[config.mk]
export PLATFORM = ihp-sg13g2
export DESIGN_NAME = bcd_alu_seq_flat
export DESIGN_NICKNAME = d
export VERILOG_FILES = /design/src/rtl/bcd_alu_if.sv /design/src/rtl/bcd_alu_seq.sv /design/src/flat_wrapper.sv
export SDC_FILE = /design/constraint.sdc
export NUM_CORES = 1
export LEC_CHECK = 0
export BUFFER_PORTS_ARGS = -buffer_cell sg13g2_buf_2
export CORE_ASPECT_RATIO = 0.5
export CORE_MARGIN = 22
export CORE_UTILIZATION = 45
export CTS_CLUSTER_DIAMETER = 200
export DETAILED_ROUTE_END_ITERATION = 8
export HOLD_SLACK_MARGIN = 0.1
export PLACE_DENSITY_LB_ADDON = 0.3
export SYNTH_ARGS = -nofsm -noshare
export SYNTH_HDL_FRONTEND = slang
export SYNTH_SLANG_ARGS = --single-unit
export TNS_END_PERCENT = 5
[constraint.sdc]
create_clock -name clk -period 5.4 [get_ports clk]
set_input_delay 1.08 -clock clk [delete_from_list [all_inputs] [get_ports clk]]
set_output_delay 1.08 -clock clk [all_outputs]
set_load 0.05 [all_outputs]
[src/rtl/bcd_alu_if.sv]
// bcd_alu_if: start/done handshake, operands and status results between the sequencer and its controller.
interface bcd_alu_if;
  logic       start, flush, c_in, sub, dec;
  logic [7:0] op_a, op_b;
  logic       busy, done, c_out, hc_out, z_out, n_out, v_out;
  logic [7:0] result;
  modport master(output start, flush, op_a, op_b, c_in, sub, dec,
                 input busy, done, result, c_out, hc_out, z_out, n_out, v_out);
  modport slave(input start, flush, op_a, op_b, c_in, sub, dec,
                output busy, done, result, c_out, hc_out, z_out, n_out, v_out);
endinterface

[src/rtl/bcd_alu_seq.sv]
// bcd_alu_seq: 6502 ADC/SBC sequencer, one nibble per cycle through a shared binary/BCD add-correct stage.
module bcd_alu_seq #(
  parameter bit CORR_INVALID = 1'b1
) (
  input logic clk,
  input logic rst_n,
  bcd_alu_if.slave bus
);
  typedef enum logic [1:0] {IDLE, LO, HI, DONE} state_t;
  state_t     state, state_nx;
  logic [7:0] a_q, b_q, eff_b, bsum, res;
  logic       cin_q, sub_q, dec_q, lc_q;
  logic [3:0] lo_q, nib_a, nib_b, nib_e, dig;
  logic [4:0] s;
  logic       nib_c, ok, need, dc, v;
  always_comb begin
    state_nx = bus.flush ? IDLE :
               state == IDLE ? (bus.start ? LO : IDLE) :
               state == LO   ? HI :
               state == HI   ? DONE : IDLE;
  end
  // Shared nibble stage: the low digit in LO, the high digit in HI.
  always_comb begin
    nib_a = state == HI ? a_q[7:4] : a_q[3:0];
    nib_b = state == HI ? b_q[7:4] : b_q[3:0];
    nib_c = state == HI ? lc_q : cin_q;
    nib_e = sub_q ? ~nib_b : nib_b;
    s     = {1'b0, nib_a} + {1'b0, nib_e} + {4'b0, nib_c};
    ok    = CORR_INVALID || (nib_a <= 4'd9 && nib_b <= 4'd9);
    need  = dec_q && ok && (sub_q ? !s[4] : s > 5'd9);
    dig   = need ? s[3:0] + (sub_q ? 4'hA : 4'h6) : s[3:0];
    dc    = need ? !sub_q : s[4];
    res   = {dig, lo_q};
    eff_b = sub_q ? ~b_q : b_q;
    bsum  = a_q + eff_b + {7'b0, cin_q};
    v     = (a_q[7] == eff_b[7]) && (bsum[7] != a_q[7]);
  end
  assign bus.busy = state != IDLE;
  always_ff @(posedge clk or negedge rst_n) begin
    if (!rst_n) begin
      state      <= IDLE;
      a_q        <= '0;
      b_q        <= '0;
      cin_q      <= 1'b0;
      sub_q      <= 1'b0;
      dec_q      <= 1'b0;
      lc_q       <= 1'b0;
      lo_q       <= '0;
      bus.done   <= 1'b0;
      bus.result <= '0;
      bus.c_out  <= 1'b0;
      bus.hc_out <= 1'b0;
      bus.z_out  <= 1'b0;
      bus.n_out  <= 1'b0;
      bus.v_out  <= 1'b0;
    end else begin
      state    <= state_nx;
      bus.done <= state == DONE && !bus.flush;
      if (state == IDLE && bus.start && !bus.flush) begin
        a_q   <= bus.op_a;
        b_q   <= bus.op_b;
        cin_q <= bus.c_in;
        sub_q <= bus.sub;
        dec_q <= bus.dec;
      end
      if (state == LO && !bus.flush) begin
        lo_q       <= dig;
        lc_q       <= dc;
        bus.hc_out <= dc;
      end
      if (state == HI && !bus.flush) begin
        bus.result <= res;
        bus.c_out  <= dc;
        bus.z_out  <= res == 8'h00;
        bus.n_out  <= res[7];
        bus.v_out  <= v;
      end
    end
  end
endmodule

[src/flat_wrapper.sv]
// flat-port wrapper written by rule: the top's interface ports become plain ports
module bcd_alu_seq_flat 
#(
  parameter bit CORR_INVALID = 1'b1
)
  (clk, rst_n, bus_start, bus_flush, bus_op_a, bus_op_b, bus_c_in, bus_sub, bus_dec, bus_busy, bus_done, bus_result, bus_c_out, bus_hc_out, bus_z_out, bus_n_out, bus_v_out);
  bcd_alu_if bus_i ();
  input logic clk;
  input logic rst_n;
  input wire logic [$bits(bus_i.start)-1:0] bus_start;
  input wire logic [$bits(bus_i.flush)-1:0] bus_flush;
  input wire logic [$bits(bus_i.op_a)-1:0] bus_op_a;
  input wire logic [$bits(bus_i.op_b)-1:0] bus_op_b;
  input wire logic [$bits(bus_i.c_in)-1:0] bus_c_in;
  input wire logic [$bits(bus_i.sub)-1:0] bus_sub;
  input wire logic [$bits(bus_i.dec)-1:0] bus_dec;
  output wire logic [$bits(bus_i.busy)-1:0] bus_busy;
  output wire logic [$bits(bus_i.done)-1:0] bus_done;
  output wire logic [$bits(bus_i.result)-1:0] bus_result;
  output wire logic [$bits(bus_i.c_out)-1:0] bus_c_out;
  output wire logic [$bits(bus_i.hc_out)-1:0] bus_hc_out;
  output wire logic [$bits(bus_i.z_out)-1:0] bus_z_out;
  output wire logic [$bits(bus_i.n_out)-1:0] bus_n_out;
  output wire logic [$bits(bus_i.v_out)-1:0] bus_v_out;
  assign bus_i.start = bus_start;
  assign bus_i.flush = bus_flush;
  assign bus_i.op_a = bus_op_a;
  assign bus_i.op_b = bus_op_b;
  assign bus_i.c_in = bus_c_in;
  assign bus_i.sub = bus_sub;
  assign bus_i.dec = bus_dec;
  assign bus_busy = bus_i.busy;
  assign bus_done = bus_i.done;
  assign bus_result = bus_i.result;
  assign bus_c_out = bus_i.c_out;
  assign bus_hc_out = bus_i.hc_out;
  assign bus_z_out = bus_i.z_out;
  assign bus_n_out = bus_i.n_out;
  assign bus_v_out = bus_i.v_out;
  bcd_alu_seq #(.CORR_INVALID(CORR_INVALID)) u_core (.clk(clk), .rst_n(rst_n), .bus(bus_i));
endmodule
==> results.md <==
* Largest delay share family, worst path: simple AND/OR/NAND/NOR gates
* Pin count of the biggest net entering global routing at 9
* Hold crit path type: reg -> reg
* Avg WL per Cell at 25.8 um
* Max stage delay cell, worst path: mux2_2
* Max-fanout violation count at 0
* Row cnt at 18
* WS Path Type: reg -> reg
* Int Pwr at 0.000863 W
* Crit path capture type: register
* Worst Tran Pin Value at 0.316 ns
* Drt pass-1 iters at 4
* Vias post-DR at 1848
* MaxCap Viol Count at 0
* RSZ-0062 raised after global routing: no
* Outcome: complete, no violations
* CTS root buffer: buf_4
* Vias per inst at 6.22
* Final Skew at 0.00244 ns
* Reg-to-Reg End: u_core.bus.result[6]
* IO buf count at 37
* Area added between synthesis and finish at 11.0%
* # setup viols final at 0
* Final slew viol count at 0
* Max-slew headroom at 87.4%
* GPL Wtd Cong at 0.493
* Cts repair resizes at 0
* Residual DRC at 0
* Vias in the first global route at 1911
* Power per standard cell area at 287 nW/um2
* Setup TNS at 0 ns
* Starting Density at 45.6%
* Net Switching at 0.000500 W
* Wire length on Metal2 at 4.05 mm
* R2R Path Start: u_core.state[0]
* Most frequent cells in the layout: 38 x dfrbpq_1, 37 x buf_2, 34 x mux2_1, 21 x nor2_1, 18 x a21oi_1
* Static Leakage at 315 nW
* #FFs+latches synth at 38
* TritonCTS clock tree: built
* DRT antenna net count at 0
* Synthesis Warnings at 1
* Period utilization at 40.8%
* Total power at 0.00136 W
* Die height at 113 um
* Worst reg2reg path depth at 11
* DPL Wire Length at 6.19 mm
* Max clock buf depth at 2
* Most common cell after layout, fill and taps aside: dfrbpq_1
* Switching portion of total power at 36.7%
* Reg2reg setup slack at 3.20 ns
* Die Wd at 182 um
* WL final at 7.66 mm
* Clock group share of total power at 9.1%
* CP Capture Point: u_core.bus.result[6]
* Layout cell share with drive strength beyond 1 at 18.5%
* Post-synthesis sequential area ratio at 43.5%
* Final Hold Vio Count at 0
* Die ar. at 20500 um2
* Stages on worst setup path at 11
* Total grt overflow at 0
* Crit path from: u_core.state[0]
* Number of inserted diodes at 0
* CTS Sinks at 38
* Io pins at 38
* CP Cell Sequence: nand2b_2 > buf_1 > mux2_2 > xnor2_1 > nand2b_1 > a221oi_1 > nand4_1 > nand4_1 > nor3_1 > xnor2_1 > mux2_1
* DR iter-0 viols at 104
* Antenna violations before repair at 0
* Hold-fix buffers, CTS at 0
* # Taps at 0
* Worst path max stage delay at 0.25 ns
* Total CTS buffers at 9
* F_max at 454 MHz
* First-pass GRT wire length at 12.4 mm
* Peak VDD IR at 0.00196 V
* Metal4 wire len at 279 um
* Required @ worst endpoint at 5.51 ns
* Final-stage net count at 320
* Avg Synthesized Cell Area at 17.6 um2
* Skew-Pair Late Insertion Delay at 0.23 ns
* Arr. time, crit path at 2.32 ns
* Mapped Area at 4280 um2
* Unique masters post-synth at 30
* Gr usage total at 5.44%
* Core Area at 9370 um2
* Worst Setup Start Kind: register
* Post-synthesis instance total at 243
* CTS H-tree depth at 3
* Setup Buffers After CTS at 0
* Crit path buffers/inverters at 1
* CTS clock-pin slew for the worst setup and hold paths at 0.04 ns
* Final Critical Period at 2.20 ns
* Power share of the combinational group at 47.8%
* DR WL Metal3 at 3.33 mm
* Top_reg_cell synth: dfrbpq_1
* Syn nets at 266
* Sequential share of power at 43.1%
* Worst-path maximum fanout at 8
Yosys cell counts (all sizes together) (5+ instances only):
cell type	n	area [um2]
or2	5	45.4
nor3	9	81.6
o21ai	16	145
inv	7	38.1
mux2	37	677
buf	7	99.8
xnor2	15	218
a21oi	20	192
nor2	21	152
nor2b	5	45.4
nand2	15	112
xor2	10	145
dfrbpq	38	1860
nand2b	12	120
per-layer routing:
layer   global-route usage, %  part of all wire, %
Metal3                   8.41                   43
Metal4                      0                  3.6
Metal2                   14.2                   53
Metal5                      0                    0
worst reg2reg max path: cells and delay by family (launching register included):
kind / cells / stage delay (ns)
simple gates: 5 / 0.71
mux: 2 / 0.39
xor+xnor: 2 / 0.33
compound gates: 1 / 0.24
flops: 1 / 0.21
buf+inv: 1 / 0.21
area by class of cell:
| class | instances | area, um2 |
|---|---|---|
| clock buffer | 9 | 131 |
| clock inverter | 2 | 10.9 |
| fill | 541 | 4620 |
| inverter | 7 | 38.1 |
| multi-input combinational | 191 | 2280 |
| sequential | 38 | 1860 |
| timing repair buffer | 50 | 430 |
power groups by stage:
stage	registers, W	clock network [W]	logic, W
after floorplan	0.000642	0	0.000458
after global placement	0.000591	0	0.000632
after detailed placement	0.000594	0	0.000650
after CTS	0.000590	0.000129	0.000652
after global routing	0.000602	0.000142	0.000716
final	0.000588	0.000124	0.000652
cells by family (layout without fill, tap and decap cells):
family | Yosys count | after routing | synth area share, %
and+or+nand+nor | 83 | 83 | 17.5
AOI/OAI and AO/OA | 45 | 45 | 10.6
muxes | 38 | 38 | 16.7
DFF | 38 | 38 | 43.5
xor gates and xnor gates | 25 | 25 | 8.48
buffers and inverters | 14 | 68 | 3.22
how the worst min path moves through the flow:
stage	from	endpoint	slack, ns	depth (start not counted)
floorplan	u_core.lo_q[0]	u_core.lo_q[0]	0.27	2
global placement	u_core.lo_q[0]	u_core.lo_q[0]	0.29	2
detailed placement	u_core.bus.v_out	u_core.bus.v_out	0.29	2
CTS	u_core.lo_q[0]	u_core.lo_q[0]	0.31	2
global route	u_core.bus.c_out	u_core.bus.c_out	0.33	1
finish	u_core.lo_q[0]	u_core.lo_q[0]	0.30	2
state kept, by name, summed over array words and instances (netlist names):
signal,flops
u_core.a_q,8
u_core.b_q,8
u_core.bus.result,7
u_core.lo_q,4
u_core.state,2
u_core.bus.c_out,1
u_core.bus.done,1
u_core.bus.hc_out,1
u_core.bus.n_out,1
u_core.bus.v_out,1
u_core.bus.z_out,1
u_core.cin_q,1
u_core.dec_q,1
u_core.sub_q,1
metrics by stage:
step | cell area (um2) | std cells | hold WS, ns | utilization [%] | setup slack (ns)
CTS | 4750 | 297 | 0.307 | 50.7 | 3.22
detailed placement | 4610 | 286 | 0.294 | 49.2 | 3.24
finish | 4750 | 297 | 0.303 | 50.7 | 3.20
global placement | 4610 | 286 | 0.292 | 49.2 | 3.27
floorplan | 4280 | 243 | 0.273 | - | 3.64
global route | 4750 | 297 | 0.326 | 50.7 | 3.04
Power figures use the tool's default switching activity.
